This run uses the IHP SG13G2 PDK with a modified .lib file. The gates' delay, capacitance and power values were changed, so the results differ from those of the original IHP SG13G2. The other PDK files (.lef, .gds, wire RC) are unchanged.

[config.mk]
export PLATFORM = ihp-sg13g2
export DESIGN_NAME = misaligned_access_ctrl
export DESIGN_NICKNAME = d
export VERILOG_FILES = /design/src/rtl/misalign_pkg.sv /design/src/rtl/misalign_lane_shift.sv /design/src/rtl/misaligned_access_ctrl.sv
export SDC_FILE = /design/constraint.sdc
export NUM_CORES = 1
export LEC_CHECK = 0
export BUFFER_PORTS_ARGS = -buffer_cell sg13g2_buf_2
export CORE_MARGIN = 17
export CORE_UTILIZATION = 35
export CTS_BUF_LIST = sg13g2_buf_4 sg13g2_buf_8
export DETAILED_ROUTE_END_ITERATION = 16
export HOLD_SLACK_MARGIN = 0.03
export LIB_FILES = /design/modified/sg13g2_stdcell_typ_1p20V_25C.lib
export MAX_ROUTING_LAYER = Metal4
export PLACE_DENSITY_LB_ADDON = 0.1
export SLEW_MARGIN = 20
export SYNTH_ARGS = -nofsm -noshare
export SYNTH_HDL_FRONTEND = slang
export SYNTH_SLANG_ARGS = --single-unit
export TNS_END_PERCENT = 1
[constraint.sdc]
create_clock -name clk -period 1.31 [get_ports clk]
set_clock_uncertainty 0.2 [all_clocks]
set_input_delay 0.0655 -clock clk [delete_from_list [all_inputs] [get_ports clk]]
set_output_delay 0.0655 -clock clk [all_outputs]
set_load 0.1 [all_outputs]
[src/rtl/misalign_pkg.sv]
// Shared types and lane helpers for the misaligned access sequencer.
// Provides the sequencer state enum, lane geometry and the word-crossing test.
package misalign_pkg;

    localparam int BYTES_PER_WORD = 4;
    localparam int OFF_W          = 2;

    typedef enum logic [1:0] {
        IDLE,
        ACC_LO,
        ACC_HI,
        DONE
    } state_t;

    // True when the enables, moved to their lanes, spill into the next word.
    function automatic logic crosses_word(
        input logic [BYTES_PER_WORD-1:0] be,
        input logic [OFF_W-1:0]          off
    );
        logic [2*BYTES_PER_WORD-1:0] e;
        e = {{BYTES_PER_WORD{1'b0}}, be} << off;
        return |e[2*BYTES_PER_WORD-1:BYTES_PER_WORD];
    endfunction

endpackage

[src/rtl/misalign_lane_shift.sv]
// Combinational lane maths: moves enables/write data up by the byte offset
// across a two-word window and merges two read words back to CPU alignment.
// Ports: off, be, wdata, lo_rdata, hi_rdata in; ext_be, ext_wd, rdata out.
module misalign_lane_shift
    import misalign_pkg::*;
#(
    parameter int DATA_W = 32
) (
    input  logic [OFF_W-1:0]            off,
    input  logic [BYTES_PER_WORD-1:0]   be,
    input  logic [DATA_W-1:0]           wdata,
    input  logic [DATA_W-1:0]           lo_rdata,
    input  logic [DATA_W-1:0]           hi_rdata,
    output logic [2*BYTES_PER_WORD-1:0] ext_be,
    output logic [2*DATA_W-1:0]         ext_wd,
    output logic [DATA_W-1:0]           rdata
);

    logic [4:0]        bit_sh;
    logic [DATA_W-1:0] shifted;
    logic [DATA_W-1:0] lane_mask;

    always_comb begin
        bit_sh    = {off, 3'b000};
        ext_be    = {{BYTES_PER_WORD{1'b0}}, be} << off;
        ext_wd    = {{DATA_W{1'b0}}, wdata} << bit_sh;
        shifted   = DATA_W'({hi_rdata, lo_rdata} >> bit_sh);
        lane_mask = '0;
        for (int i = 0; i < BYTES_PER_WORD; i++) begin
            lane_mask[8*i +: 8] = {8{be[i]}};
        end
        // Lanes the CPU did not ask for read back as zero.
        rdata = shifted & lane_mask;
    end

endmodule

[src/rtl/misaligned_access_ctrl.sv]
// Splits CPU data accesses that straddle a word into two aligned cache
// accesses and returns one merged response. Optional: MISALIGN_STATS_EN
// adds split_count. Ports: clk, rst_n, cpu_* request/response, cache_* port.
module misaligned_access_ctrl
    import misalign_pkg::*;
#(
    parameter int ADDR_W = 32,
    parameter int DATA_W = 32
) (
    input  logic                      clk,
    input  logic                      rst_n,
    input  logic                      cpu_read,
    input  logic                      cpu_write,
    input  logic [ADDR_W-1:0]         cpu_address,
    input  logic [DATA_W-1:0]         cpu_wdata,
    input  logic [BYTES_PER_WORD-1:0] cpu_byte_enable,
    output logic [DATA_W-1:0]         cpu_rdata,
    output logic                      cpu_resp,
    output logic                      cache_read,
    output logic                      cache_write,
    output logic [ADDR_W-1:0]         cache_address,
    output logic [DATA_W-1:0]         cache_wdata,
    output logic [BYTES_PER_WORD-1:0] cache_byte_enable,
    input  logic [DATA_W-1:0]         cache_rdata,
    input  logic                      cache_resp
`ifdef MISALIGN_STATS_EN
    ,
    output logic [31:0]               split_count
`endif
);

    state_t                      state_q;
    logic [ADDR_W-1:0]           addr_q;
    logic [DATA_W-1:0]           wdata_q;
    logic [BYTES_PER_WORD-1:0]   be_q;
    logic                        rd_q;
    logic [DATA_W-1:0]           lo_q;

    logic [OFF_W-1:0]            off_s;
    logic [BYTES_PER_WORD-1:0]   be_s;
    logic [DATA_W-1:0]           wd_s;
    logic [DATA_W-1:0]           lo_in;
    logic [DATA_W-1:0]           hi_in;
    logic [2*BYTES_PER_WORD-1:0] ext_be;
    logic [2*DATA_W-1:0]         ext_wd;
    logic [DATA_W-1:0]           merged;
    logic [ADDR_W-3:0]           word_nxt;
    logic                        split;

    // In IDLE the shifter sees the live request so the first cache
    // access can be registered on the accept edge.
    always_comb begin
        if (state_q == IDLE) begin
            off_s = cpu_address[OFF_W-1:0];
            be_s  = cpu_byte_enable;
            wd_s  = cpu_wdata;
        end else begin
            off_s = addr_q[OFF_W-1:0];
            be_s  = be_q;
            wd_s  = wdata_q;
        end
        lo_in    = (state_q == ACC_LO) ? cache_rdata : lo_q;
        hi_in    = (state_q == ACC_HI) ? cache_rdata : '0;
        word_nxt = addr_q[ADDR_W-1:2] + {{(ADDR_W-3){1'b0}}, 1'b1};
        split    = crosses_word(be_q, addr_q[OFF_W-1:0]);
    end

    misalign_lane_shift #(
        .DATA_W (DATA_W)
    ) u_lane_shift (
        .off      (off_s),
        .be       (be_s),
        .wdata    (wd_s),
        .lo_rdata (lo_in),
        .hi_rdata (hi_in),
        .ext_be   (ext_be),
        .ext_wd   (ext_wd),
        .rdata    (merged)
    );

    always_ff @(posedge clk or negedge rst_n) begin
        if (!rst_n) begin
            state_q           <= IDLE;
            addr_q            <= '0;
            wdata_q           <= '0;
            be_q              <= '0;
            rd_q              <= 1'b0;
            lo_q              <= '0;
            cpu_rdata         <= '0;
            cpu_resp          <= 1'b0;
            cache_read        <= 1'b0;
            cache_write       <= 1'b0;
            cache_address     <= '0;
            cache_wdata       <= '0;
            cache_byte_enable <= '0;
`ifdef MISALIGN_STATS_EN
            split_count       <= '0;
`endif
        end else begin
            cpu_resp <= 1'b0;
            unique case (state_q)
                IDLE: begin
                    if (cpu_read || cpu_write) begin
                        addr_q            <= cpu_address;
                        wdata_q           <= cpu_wdata;
                        be_q              <= cpu_byte_enable;
                        rd_q              <= cpu_read;
                        cache_read        <= cpu_read;
                        cache_write       <= !cpu_read;
                        cache_address     <= {cpu_address[ADDR_W-1:2], 2'b00};
                        cache_byte_enable <= ext_be[BYTES_PER_WORD-1:0];
                        cache_wdata       <= ext_wd[DATA_W-1:0];
                        state_q           <= ACC_LO;
                    end
                end
                ACC_LO: begin
                    if (cache_resp) begin
                        lo_q <= cache_rdata;
                        if (split) begin
                            cache_address     <= {word_nxt, 2'b00};
                            cache_byte_enable <= ext_be[2*BYTES_PER_WORD-1:BYTES_PER_WORD];
                            cache_wdata       <= ext_wd[2*DATA_W-1:DATA_W];
                            state_q           <= ACC_HI;
`ifdef MISALIGN_STATS_EN
                            if (split_count != 32'hFFFF_FFFF) begin
                                split_count <= split_count + 32'd1;
                            end
`endif
                        end else begin
                            cache_read  <= 1'b0;
                            cache_write <= 1'b0;
                            cpu_resp    <= 1'b1;
                            if (rd_q) begin
                                cpu_rdata <= merged;
                            end
                            state_q <= DONE;
                        end
                    end
                end
                ACC_HI: begin
                    if (cache_resp) begin
                        cache_read  <= 1'b0;
                        cache_write <= 1'b0;
                        cpu_resp    <= 1'b1;
                        if (rd_q) begin
                            cpu_rdata <= merged;
                        end
                        state_q <= DONE;
                    end
                end
                DONE: begin
                    state_q <= IDLE;
                end
            endcase
        end
    end

endmodule
[ihp-sg13g2_excerpts/config.mk]
# Some lines of ihp-sg13g2/config.mk
# The design's config.mk overrides what is set with ?=.
export DONT_USE_CELLS += \
sg13g2_lgcp_1 \
sg13g2_sighold \
sg13g2_slgcp_1 \
sg13g2_dfrbp_2
export MIN_ROUTING_LAYER    ?= Metal2
export MAX_ROUTING_LAYER    ?= Metal5
[ihp-sg13g2_excerpts/tech.lef]
# Some lines of ihp-sg13g2/lef/sg13g2_tech.lef
LAYER Metal1
  TYPE ROUTING ;
  DIRECTION HORIZONTAL ;
  PITCH 0.42 ;
  WIDTH 0.16 ;
END Metal1
LAYER Metal2
  TYPE ROUTING ;
  DIRECTION VERTICAL ;
  PITCH 0.48 ;
  WIDTH 0.20 ;
END Metal2
LAYER Metal3
  TYPE ROUTING ;
  DIRECTION HORIZONTAL ;
  PITCH 0.42 ;
  WIDTH 0.20 ;
END Metal3
LAYER Metal4
  TYPE ROUTING ;
  DIRECTION VERTICAL ;
  PITCH 0.48 ;
  WIDTH 0.20 ;
END Metal4
LAYER Metal5
  TYPE ROUTING ;
  DIRECTION HORIZONTAL ;
  PITCH 0.42 ;
  WIDTH 0.20 ;
END Metal5
# Some lines of ihp-sg13g2/lef/sg13g2_stdcell.lef
SITE CoreSite
  CLASS CORE ;
  SIZE 0.48 BY 3.78 ;
END CoreSite
[ihp-sg13g2_excerpts/setRC.tcl]
# Some lines of ihp-sg13g2/setRC.tcl
# kohm/um and pF/um, for estimates until the routed wires are extracted.
set_layer_rc -layer Metal2 -resistance 2.53519E-03 -capacitance 1.69121E-04
set_layer_rc -layer Metal3 -resistance 1.54329E-03 -capacitance 1.82832E-04
set_layer_rc -layer Metal4 -resistance 6.31424E-04 -capacitance 1.66454E-04
set_layer_rc -layer Metal5 -resistance 6.84051E-04 -capacitance 8.57431E-05
set_wire_rc -signal -resistance 2.07259E-03 -capacitance 1.73072E-04
set_wire_rc -clock -resistance 2.48603E-03 -capacitance 1.44812E-04
[ihp-sg13g2_excerpts/modified/cells.lib]
/* modified .lib (not the original values) */
/* Excerpt of the modified library that the flow read. Cells: for some kinds of gate, the type with
   the most instances after synthesis. Some cells of the worst setup path after synthesis are
   included. Some of that path's arcs have their delay table, with only the index points near the
   path's slews and loads. Of an arc's conditions, only those that set its delay on the path are
   kept. The other tables are samples, cut to their first index points. Everything else is left out.
   */
/* /design/modified/sg13g2_stdcell_typ_1p20V_25C.lib (modified) */
library (sg13g2_stdcell_typ_1p20V_25C) {
  delay_model : table_lookup;
  capacitive_load_unit (1,pf);
  leakage_power_unit : "1pW";
  time_unit : "1ns";
  voltage_unit : "1V";
  nom_voltage : 1.2;
  power_lut_template (POWER_7x7ds1) {
    variable_1 : input_transition_time;
    variable_2 : total_output_net_capacitance;
  }
  lu_table_template (TIMING_DELAY_7x7ds1) {
    variable_1 : input_net_transition;
    variable_2 : total_output_net_capacitance;
  }
  power_lut_template (passive_POWER_7x1ds1) {
    variable_1 : input_transition_time;
  }
  cell (sg13g2_a21o_1) {
    area : 12.7008;
    pin (X) {
      direction : "output";
      function : "((A1*A2)+B1)";
      timing () {
        related_pin : "A2";
        timing_sense : positive_unate;
        timing_type : combinational;
        when : "!B1";
        cell_fall (TIMING_DELAY_7x7ds1) {
          index_1 ("0.0186, 0.0966, 0.174");
          index_2 ("0.001, 0.0234");
          values ( \
            "0.107592, 0.176585", \
            "0.14103, 0.210728", \
            "0.164302, 0.235472" \
          );
        }
      }
    }
    pin (A1) {
      direction : "input";
      capacitance : 0.00201101;
      rise_capacitance : 0.00200539;
      fall_capacitance : 0.00201664;
    }
    pin (A2) {
      direction : "input";
      capacitance : 0.00207743;
      rise_capacitance : 0.00211003;
      fall_capacitance : 0.00204483;
    }
    pin (B1) {
      direction : "input";
      capacitance : 0.00194741;
      rise_capacitance : 0.00199501;
      fall_capacitance : 0.00189981;
    }
  }
  cell (sg13g2_a22oi_1) {
    area : 10.8486;
    cell_leakage_power : 119.424;
    pin (Y) {
      direction : "output";
      function : "!((A1*A2)+(B1*B2))";
    }
    pin (A1) {
      direction : "input";
      capacitance : 0.00229667;
      rise_capacitance : 0.00227962;
      fall_capacitance : 0.00231372;
    }
    pin (A2) {
      direction : "input";
      capacitance : 0.00229081;
      rise_capacitance : 0.00232882;
      fall_capacitance : 0.0022528;
    }
    pin (B1) {
      direction : "input";
      capacitance : 0.00224802;
      rise_capacitance : 0.00234954;
      fall_capacitance : 0.00214652;
    }
    pin (B2) {
      direction : "input";
      capacitance : 0.00223139;
      rise_capacitance : 0.0022783;
      fall_capacitance : 0.00218448;
    }
  }
  cell (sg13g2_and2_1) {
    area : 9.072;
    cell_leakage_power : 97.7031;
    pin (X) {
      direction : "output";
      function : "(A*B)";
      timing () {
        related_pin : "A";
        timing_sense : positive_unate;
        timing_type : combinational;
        cell_rise (TIMING_DELAY_7x7ds1) {
          index_1 ("0.0186, 0.0966, 0.174");
          index_2 ("0.001, 0.0234");
          values ( \
            "0.0729272, 0.14859", \
            "0.108336, 0.18507", \
            "0.131572, 0.209215" \
          );
        }
      }
    }
    pin (A) {
      direction : "input";
      capacitance : 0.00249171;
      rise_capacitance : 0.00249348;
      fall_capacitance : 0.00248993;
    }
    pin (B) {
      direction : "input";
      capacitance : 0.0024854;
      rise_capacitance : 0.00253771;
      fall_capacitance : 0.00243309;
    }
  }
  cell (sg13g2_buf_1) {
    area : 7.2576;
    cell_leakage_power : 101.492;
    pin (X) {
      direction : "output";
      function : "A";
    }
    pin (A) {
      direction : "input";
      capacitance : 0.00237656;
      rise_capacitance : 0.00240737;
      fall_capacitance : 0.00234575;
    }
  }
  cell (sg13g2_buf_4) {
    area : 14.5152;
    pin (X) {
      direction : "output";
      function : "A";
      timing () {
        related_pin : "A";
        timing_sense : positive_unate;
        timing_type : combinational;
        cell_fall (TIMING_DELAY_7x7ds1) {
          index_1 ("0.0186, 0.0966");
          index_2 ("0.001, 0.0936");
          values ( \
            "0.0618202, 0.12538", \
            "0.0988466, 0.163404" \
          );
        }
      }
    }
    pin (A) {
      direction : "input";
      capacitance : 0.00388726;
      rise_capacitance : 0.00405216;
      fall_capacitance : 0.00372237;
    }
  }
  cell (sg13g2_buf_8) {
    area : 23.5872;
    pin (X) {
      direction : "output";
      function : "A";
      timing () {
        related_pin : "A";
        timing_sense : positive_unate;
        timing_type : combinational;
        cell_rise (TIMING_DELAY_7x7ds1) {
          index_1 ("0.0186, 0.0966");
          index_2 ("0.001, 0.1872");
          values ( \
            "0.0553117, 0.127424", \
            "0.0927417, 0.166018" \
          );
        }
      }
    }
    pin (A) {
      direction : "input";
      capacitance : 0.00899407;
      rise_capacitance : 0.00914429;
      fall_capacitance : 0.00884386;
    }
  }
  cell (sg13g2_dfrbpq_1) {
    area : 48.9888;
    cell_leakage_power : 449.254;
    pin (Q) {
      direction : "output";
      function : "IQ";
      timing () {
        related_pin : "CLK";
        timing_sense : non_unate;
        timing_type : rising_edge;
        cell_fall (TIMING_DELAY_7x7ds1) {
          index_1 ("0.0186, 0.0966, 0.174");
          index_2 ("0.001, 0.0234");
          values ( \
            "0.118799, 0.161021", \
            "0.147758, 0.190077", \
            "0.167226, 0.209522" \
          );
        }
      }
    }
    pin (CLK) {
      direction : "input";
      capacitance : 0.0026035;
      rise_capacitance : 0.00279119;
      fall_capacitance : 0.00238453;
      internal_power () {
        rise_power (passive_POWER_7x1ds1) {
          index_1 ("0.0186, 0.0966, 0.174");
          values ( \
            "0.0058548, 0.00565007, 0.00566406" \
          );
        }
      }
    }
    pin (D) {
      direction : "input";
      capacitance : 0.00133444;
      rise_capacitance : 0.00132496;
      fall_capacitance : 0.00134394;
    }
    pin (RESET_B) {
      direction : "input";
      capacitance : 0.00478146;
      rise_capacitance : 0.00479079;
      fall_capacitance : 0.00477368;
    }
    ff (IQ,IQN) {
      clear : "RESET_B'";
      clocked_on : "CLK";
      next_state : "D";
    }
  }
  cell (sg13g2_inv_1) {
    area : 5.4432;
    cell_leakage_power : 54.1828;
    pin (Y) {
      direction : "output";
      function : "!(A)";
      timing () {
        related_pin : "A";
        timing_sense : negative_unate;
        timing_type : combinational;
        cell_rise (TIMING_DELAY_7x7ds1) {
          index_1 ("0.0186, 0.0966");
          index_2 ("0.001, 0.0234, 0.039");
          values ( \
            "0.01748, 0.0721624, 0.108916", \
            "0.0338584, 0.108272, 0.146491" \
          );
        }
      }
    }
    pin (A) {
      direction : "input";
      capacitance : 0.0025807;
      rise_capacitance : 0.00262728;
      fall_capacitance : 0.00253414;
    }
  }
  cell (sg13g2_mux2_1) {
    area : 18.144;
    cell_leakage_power : 221.705;
    pin (X) {
      direction : "output";
      function : "(!S*A0)+(S*A1)";
      timing () {
        related_pin : "A1";
        timing_sense : positive_unate;
        timing_type : combinational;
        cell_fall (TIMING_DELAY_7x7ds1) {
          index_1 ("0.0186, 0.0966");
          index_2 ("0.001, 0.0234");
          values ( \
            "0.0979634, 0.173486", \
            "0.129962, 0.206481" \
          );
        }
      }
      internal_power () {
        related_pin : "S";
        rise_power (POWER_7x7ds1) {
          index_1 ("0.0186, 0.0966, 0.174");
          index_2 ("0.001, 0.0234, 0.039");
          values ( \
            "0.00644451, 0.00671473, 0.00673426", \
            "0.00637966, 0.00663618, 0.00667764", \
            "0.0063575, 0.00656376, 0.00660749" \
          );
        }
      }
    }
    pin (A0) {
      direction : "input";
      capacitance : 0.00233566;
      rise_capacitance : 0.00237133;
      fall_capacitance : 0.00229999;
    }
    pin (A1) {
      direction : "input";
      capacitance : 0.00242307;
      rise_capacitance : 0.0024586;
      fall_capacitance : 0.00238755;
    }
    pin (S) {
      direction : "input";
      capacitance : 0.00424226;
      rise_capacitance : 0.00428114;
      fall_capacitance : 0.00420339;
    }
  }
  cell (sg13g2_mux4_1) {
    area : 38.1024;
    pin (X) {
      direction : "output";
      function : "(A0*(!S0*!S1))+(A1*(S0*!S1))+(A2*(!S0*S1))+(A3*(S0*S1))";
      timing () {
        related_pin : "S0";
        timing_sense : negative_unate;
        timing_type : combinational;
        when : "(A2 * !A3 * S1)";
        cell_fall (TIMING_DELAY_7x7ds1) {
          index_1 ("0.0186, 0.0966");
          index_2 ("0.001, 0.0234");
          values ( \
            "0.196783, 0.278537", \
            "0.236772, 0.318383" \
          );
        }
      }
    }
    pin (A0) {
      direction : "input";
      capacitance : 0.00233722;
      rise_capacitance : 0.00237374;
      fall_capacitance : 0.00230069;
    }
    pin (A1) {
      direction : "input";
      capacitance : 0.00231818;
      rise_capacitance : 0.00235246;
      fall_capacitance : 0.00228391;
    }
    pin (A2) {
      direction : "input";
      capacitance : 0.00233608;
      rise_capacitance : 0.00237115;
      fall_capacitance : 0.00230101;
    }
    pin (A3) {
      direction : "input";
      capacitance : 0.00238796;
      rise_capacitance : 0.00242205;
      fall_capacitance : 0.00235386;
    }
    pin (S0) {
      direction : "input";
      capacitance : 0.00692898;
      rise_capacitance : 0.00825775;
      fall_capacitance : 0.0056002;
    }
    pin (S1) {
      direction : "input";
      capacitance : 0.00421516;
      rise_capacitance : 0.00426157;
      fall_capacitance : 0.00416875;
    }
  }
  cell (sg13g2_nand2_1) {
    area : 7.2576;
    cell_leakage_power : 48.7474;
    pin (Y) {
      direction : "output";
      function : "!(A*B)";
      timing () {
        related_pin : "A";
        timing_sense : negative_unate;
        timing_type : combinational;
        cell_rise (TIMING_DELAY_7x7ds1) {
          index_1 ("0.0186, 0.0966");
          index_2 ("0.001, 0.0234, 0.039");
          values ( \
            "0.0206734, 0.0790429, 0.118387", \
            "0.0397721, 0.117857, 0.158605" \
          );
        }
      }
    }
    pin (A) {
      direction : "input";
      capacitance : 0.00265506;
      rise_capacitance : 0.00269343;
      fall_capacitance : 0.00261668;
    }
    pin (B) {
      direction : "input";
      capacitance : 0.00273987;
      rise_capacitance : 0.00284835;
      fall_capacitance : 0.00263138;
    }
  }
  cell (sg13g2_nor2_1) {
    area : 7.2576;
    cell_leakage_power : 53.9003;
    pin (Y) {
      direction : "output";
      function : "!(A+B)";
      timing () {
        related_pin : "A";
        timing_sense : negative_unate;
        timing_type : combinational;
        cell_rise (TIMING_DELAY_7x7ds1) {
          index_1 ("0.0186, 0.0966");
          index_2 ("0.001, 0.0234");
          values ( \
            "0.0423674, 0.174646", \
            "0.0662667, 0.20608" \
          );
        }
      }
    }
    pin (A) {
      direction : "input";
      capacitance : 0.00325353;
      rise_capacitance : 0.00322303;
      fall_capacitance : 0.00328402;
    }
    pin (B) {
      direction : "input";
      capacitance : 0.00312339;
      rise_capacitance : 0.00320226;
      fall_capacitance : 0.00304451;
    }
  }
  cell (sg13g2_o21ai_1) {
    area : 9.072;
    cell_leakage_power : 87.3816;
    pin (Y) {
      direction : "output";
      function : "!((A1+A2)*B1)";
      timing () {
        related_pin : "A1";
        timing_sense : negative_unate;
        timing_type : combinational;
        cell_rise (TIMING_DELAY_7x7ds1) {
          index_1 ("0.0186, 0.0966, 0.174");
          index_2 ("0.001, 0.0234");
          values ( \
            "0.0487943, 0.163248", \
            "0.0696043, 0.186903", \
            "0.0831353, 0.207148" \
          );
        }
      }
      internal_power () {
        related_pin : "B1";
        rise_power (POWER_7x7ds1) {
          index_1 ("0.0186, 0.0966, 0.174");
          index_2 ("0.001, 0.0234");
          values ( \
            "0.0012083, 0.00157471", \
            "0.00109887, 0.00140631", \
            "0.00120466, 0.00130311" \
          );
        }
      }
    }
    pin (A1) {
      direction : "input";
      capacitance : 0.00320297;
      rise_capacitance : 0.00329097;
      fall_capacitance : 0.00311497;
    }
    pin (A2) {
      direction : "input";
      capacitance : 0.00317357;
      rise_capacitance : 0.00335116;
      fall_capacitance : 0.00299598;
    }
    pin (B1) {
      direction : "input";
      capacitance : 0.00304915;
      rise_capacitance : 0.00313464;
      fall_capacitance : 0.00296366;
    }
  }
  cell (sg13g2_or2_1) {
    area : 9.072;
    cell_leakage_power : 116.044;
    pin (X) {
      direction : "output";
      function : "(A+B)";
      timing () {
        related_pin : "A";
        timing_sense : positive_unate;
        timing_type : combinational;
        cell_fall (TIMING_DELAY_7x7ds1) {
          index_1 ("0.0186, 0.0966, 0.174");
          index_2 ("0.001, 0.0234");
          values ( \
            "0.0955101, 0.162097", \
            "0.125751, 0.193185", \
            "0.146873, 0.21604" \
          );
        }
      }
    }
    pin (A) {
      direction : "input";
      capacitance : 0.00278969;
      rise_capacitance : 0.00277901;
      fall_capacitance : 0.00280035;
    }
    pin (B) {
      direction : "input";
      capacitance : 0.00259575;
      rise_capacitance : 0.00265432;
      fall_capacitance : 0.00253716;
    }
  }
  cell (sg13g2_tielo) {
    area : 7.2576;
    cell_leakage_power : 48.0138;
    pin (L_LO) {
      direction : "output";
      function : "0";
    }
  }
  cell (sg13g2_xor2_1) {
    area : 14.5152;
    cell_leakage_power : 201.451;
    pin (X) {
      direction : "output";
      function : "(A^B)";
      timing () {
        related_pin : "A";
        timing_sense : non_unate;
        timing_type : combinational;
        cell_rise (TIMING_DELAY_7x7ds1) {
          index_1 ("0.0186, 0.0966");
          index_2 ("0.001, 0.0234, 0.039");
          values ( \
            "0.0505045, 0.163974, 0.241688", \
            "0.0751121, 0.19244, 0.270407" \
          );
        }
      }
    }
    pin (A) {
      direction : "input";
      capacitance : 0.0052282;
      rise_capacitance : 0.00529042;
      fall_capacitance : 0.00516596;
    }
    pin (B) {
      direction : "input";
      capacitance : 0.00467341;
      rise_capacitance : 0.00474726;
      fall_capacitance : 0.00459955;
    }
  }
}
# results with the modified .lib
-- Cells and area after synthesis, for the excerpt's cell types
- cells by type (cell type ; number ; total area (um^2)):
    mux2_1 ; 222 ; 4028.0
    dfrbpq_1 ; 204 ; 9993.7
    o21ai_1 ; 99 ; 898.1
    nand2_1 ; 86 ; 624.2
    a22oi_1 ; 58 ; 629.2
    and2_1 ; 45 ; 408.2
    buf_1 ; 35 ; 254.0
    nor2_1 ; 32 ; 232.2
    inv_1 ; 27 ; 147.0
    mux4_1 ; 24 ; 914.5
    a21o_1 ; 21 ; 266.7
    xor2_1 ; 19 ; 275.8
    buf_4 ; 15 ; 217.7
    buf_8 ; 7 ; 165.1
    or2_1 ; 5 ; 45.4
    tielo ; 1 ; 7.3
    types not in the excerpt (19) ; 177 ; 1841.6
    total ; 1077 ; 20948.7

-- Slew, load and delay along the worst setup path after synthesis
No wires, ideal clock.
- path kind: flip-flop to flip-flop
- launch clock arrival: 0.0000 ns
- arc by arc (cell type ; timing arc ; transitions ; slew at the input (ns) ; output load (pF) ; cell delay (ns)):
    dfrbpq_1 ; CLK -> Q ; rise -> fall ; 0.0000 ; 0.0116 ; 0.1320
    or2_1 ; A -> X ; fall -> fall ; 0.0347 ; 0.0037 ; 0.1098
    buf_4 ; A -> X ; fall -> fall ; 0.0311 ; 0.0208 ; 0.0813
    mux2_1 ; S -> X ; fall -> rise ; 0.0308 ; 0.0091 ; 0.1474
    buf_8 ; A -> X ; rise -> rise ; 0.0560 ; 0.0627 ; 0.0974
    buf_8 ; A -> X ; rise -> rise ; 0.0451 ; 0.0544 ; 0.0888
    mux4_1 ; S0 -> X ; rise -> fall ; 0.0408 ; 0.0024 ; 0.2132
    mux2_1 ; A1 -> X ; fall -> fall ; 0.0370 ; 0.0020 ; 0.1091
    a21o_1 ; A2 -> X ; fall -> fall ; 0.0333 ; 0.0013 ; 0.1149
- arrival: 1.0940 ns
- data required time: 1.0181 ns
- slack: -0.0759 ns

# results with the modified .lib
==> results.tsv <==
stage	metric	value	unit
outcome	outcome	complete, but fails checks	
outcome	failed_checks	negative setup slack	
global_route	grt_pass1_wl	79700	um
sta	layout_min_cycle_time	1410	ps
sta	setup_slack	-103	ps
die	die_area	77700	sq um
die	design.portCount	208	
place	place.gp.congestion	0.626	
cells_and_area	layout_commonest_cell	buf_2	
worst_setup_path	r2r_end	cpu_rdata[13]$_DFFE_PN0P_	
run	drv_cap	0	
pwr	power_switching_share	0.455	
routing	drt_iter0_drc	410	
sta	fin_crit_sh	1.08	
worst_setup_path	crit_fanout	8	
routing	wire_per_inst	33.0	um
worst_setup_path	worst_ep_arrival_time	1390	ps
cells_and_area	final_area	28500	sq um
worst_setup_path	crit_path_end	cpu_rdata[13]$_DFFE_PN0P_	
logic_synthesis	synth_seq_cells	204	
clock_tree	cts_max_level	2	
global_route	antenna_found_initial	0	
worst_setup_path	crit_start	state_q[1]$_DFFE_PN0P_	
place	place_inst	1446	
logic_synthesis	synthCells	1077	
sta	fin_tns_setup	-3200	ps
worst_setup_path	start_kind	flip-flop	
clock_tree	clk_latency	280	ps
sta	rsz0062_at_grt	true	
pwr	ir_worst_vdd	25.3	mV
die	dieHeight	279	um
worst_setup_path	r2r_setup_slack	-100	ps
min_path	hold_class	flip-flop to flip-flop	
logic_synthesis	synth_area	21000	sq um
sta	hold_viol	0	
sta	drv_fanout	0	
cells_and_area	stdcell_count	1625	
pwr	cellPowerDensity	1040	nW/um^2
place	place_area	24900	sq um
clock_tree	ctsLongestPathBuffers	3	
routing	drcViolationCount	0	
worst_setup_path	timing.rr.start	state_q[1]$_DFFE_PN0P_	
pwr	power_switching	13500	uW
routing	via_count	9857	
pwr	power.leakage	1.80	uW
die	chipWidth	279	um
cells_and_area	final_nets	1728	
routing	totalWireLength	53600	um
global_route	first_global_vias	11019	
die	initial_core_util	0.354	
pwr	seq_power_share	0.266	
sta	slew_headroom	0.878	
pwr	power_frac_comb	0.622	
die	tap_cells	0	
cells_and_area	drive_above_1_share	0.260	
worst_setup_path	end_kind	flip-flop	
global_route	grt_overflow	0	
worst_setup_path	criticalPathCategory	flip-flop to flip-flop	
clock_tree	numCtsBuffers	31	
sta	slew_viol_final	0	
pwr	clkPwrFrac	0.112	
die	core.rowCount	64	
sta	setup-violations-final	90	
worst_setup_path	crit_required	1290	ps
routing	dr.pass1.iters	4	
routing	ant_nets	0	
clock_tree	clock_sink_count	204	
global_route	grt_max_degree	9	
cells_and_area	n_antenna_cell	0	
routing	viasPerCell	6.07	
pwr	p_int	16100	uW
logic_synthesis	syn_avg_cell_area	19.5	sq um
cells_and_area	mostFrequentLayoutCells	buf_2, mux2_1, dfrbpq_1	
logic_synthesis	yosysWarnings	1	
place	dp_hpwl	42600	um
sta	worstMarginPinSlew	306	ps
worst_setup_path	worstRegToRegCells	7	
clock_tree	cts_tree	built	
sta	fmax	708	MHz
cells_and_area	syn2layout_area_growth	36.0	%
place	portBuffers	205	
die	coreArea	59100	sq um
clock_tree	clk_pin_slew	30	ps
global_route	grt_usage	0.123	
clock_tree	cts_root_buf	buf_8	
sta	holdWs	24.5	ps
logic_synthesis	yosysSeqAreaShare	0.477	
logic_synthesis	ys.flop_type	dfrbpq_1	
logic_synthesis	post_synth_num_cell_types	35	
## metal layers
layer | GRT usage | wire, um | vias up
Metal5 | - | 0 | -
Metal4 | 0.000609 | 677 | 0
Metal1 | - | - | 5205
Metal2 | 0.198 | 26400 | 4573
Metal3 | 0.161 | 26500 | 79
## cell type report
| cell class | count | area (sq um) |
|---|---|---|
| Fill cell | 3418 | 30600 |
| Sequential cell | 204 | 10000 |
| Multi-Input combinational cell | 755 | 9940 |
| Timing Repair Buffer | 601 | 7570 |
| Clock buffer | 34 | 802 |
| Inverter | 28 | 154 |
| Tie cell | 2 | 14.5 |
| Clock inverter | 1 | 5.44 |
## registers in the layout, summed over array words and instances, names as in the netlist
name               cells
addr_q                32
be_q                   4
cache_address         30
cache_byte_enable      4
cache_read             1
cache_wdata           32
cache_write            1
cpu_rdata             32
cpu_resp               1
lo_q                  32
rd_q                   1
state_q                2
wdata_q               32
## Yosys cell counts (19+ instances only)
master,instances,share of area
mux2_1,222,0.19
dfrbpq_1,204,0.48
o21ai_1,99,0.043
nand2_1,86,0.030
a22oi_1,58,0.030
and2_1,45,0.019
a21oi_1,35,0.015
buf_1,35,0.012
buf_2,32,0.014
nor2_1,32,0.011
inv_1,27,0.0070
mux4_1,24,0.044
a21o_1,21,0.013
nor3_1,21,0.0091
a221oi_1,19,0.013
nand3_1,19,0.0082
xor2_1,19,0.013
## worst min-delay path by stage
stage	from	to	cells past startpoint
after floorplan	rst_n	addr_q[0]$_DFFE_PN0P_	0
after global placement	cache_address[16]$_DFFE_PN0P_	cache_address[16]$_DFFE_PN0P_	2
after detailed placement	cache_address[16]$_DFFE_PN0P_	cache_address[16]$_DFFE_PN0P_	2
after CTS	cache_byte_enable[1]$_DFFE_PN0P_	cache_byte_enable[1]$_DFFE_PN0P_	2
after global routing	cache_wdata[9]$_DFFE_PN0P_	cache_wdata[9]$_DFFE_PN0P_	2
final	cache_wdata[12]$_DFFE_PN0P_	cache_wdata[12]$_DFFE_PN0P_	2
## per-stage QoR
step / util / setup WS (ps) / power [uW]
after floorplan: - / -64.9 / 19100
after global placement: 0.420 / -182 / 24900
after detailed placement: 0.421 / -388 / 24900
after CTS: 0.477 / -106 / 29300
after global routing: 0.482 / -168 / 31600
final: 0.482 / -103 / 29600
## cell families (layout without fill, tap and decap cells)
kind of cell	after synthesis	after routing	share of synthesized area
DFF	204	204	0.477
other	1	2	0.000346
muxes	246	246	0.236
buffers and inverters	117	664	0.0516
xor gates and xnor gates	24	24	0.0166
and+or+nand+nor	253	253	0.104
AOI/OAI and AO/OA	232	232	0.114
## what timing repair did
item / CTS / global route
pin swaps: 19 / 21
endpoints found under the hold margin: 185 / 0
hold buffers: 135 / 0
setup endpoints to repair: 168 / 154
setup buffers: 8 / 3
gates resized for setup: 45 / 49
## critical path, stage by stage, from the launching register on
cell	delay, ps
dfrbpq_2	140
or2_1	140
mux2_2	180
buf_8	110
buf_2	90
mux4_1	160
mux2_1	150
a21o_1	130
## power by group through the flow
| stage | combinational, uW | sequential, uW | clock [uW] |
|---|---|---|---|
| global route | 19800 | 8170 | 3600 |
| floorplan | 7380 | 11700 | 0 |
| global placement | 16900 | 7950 | 0 |
| finish | 18400 | 7880 | 3310 |
| detailed placement | 17000 | 7950 | 0 |
| CTS | 18100 | 7900 | 3350 |
(Power assumes the default switching activity.)
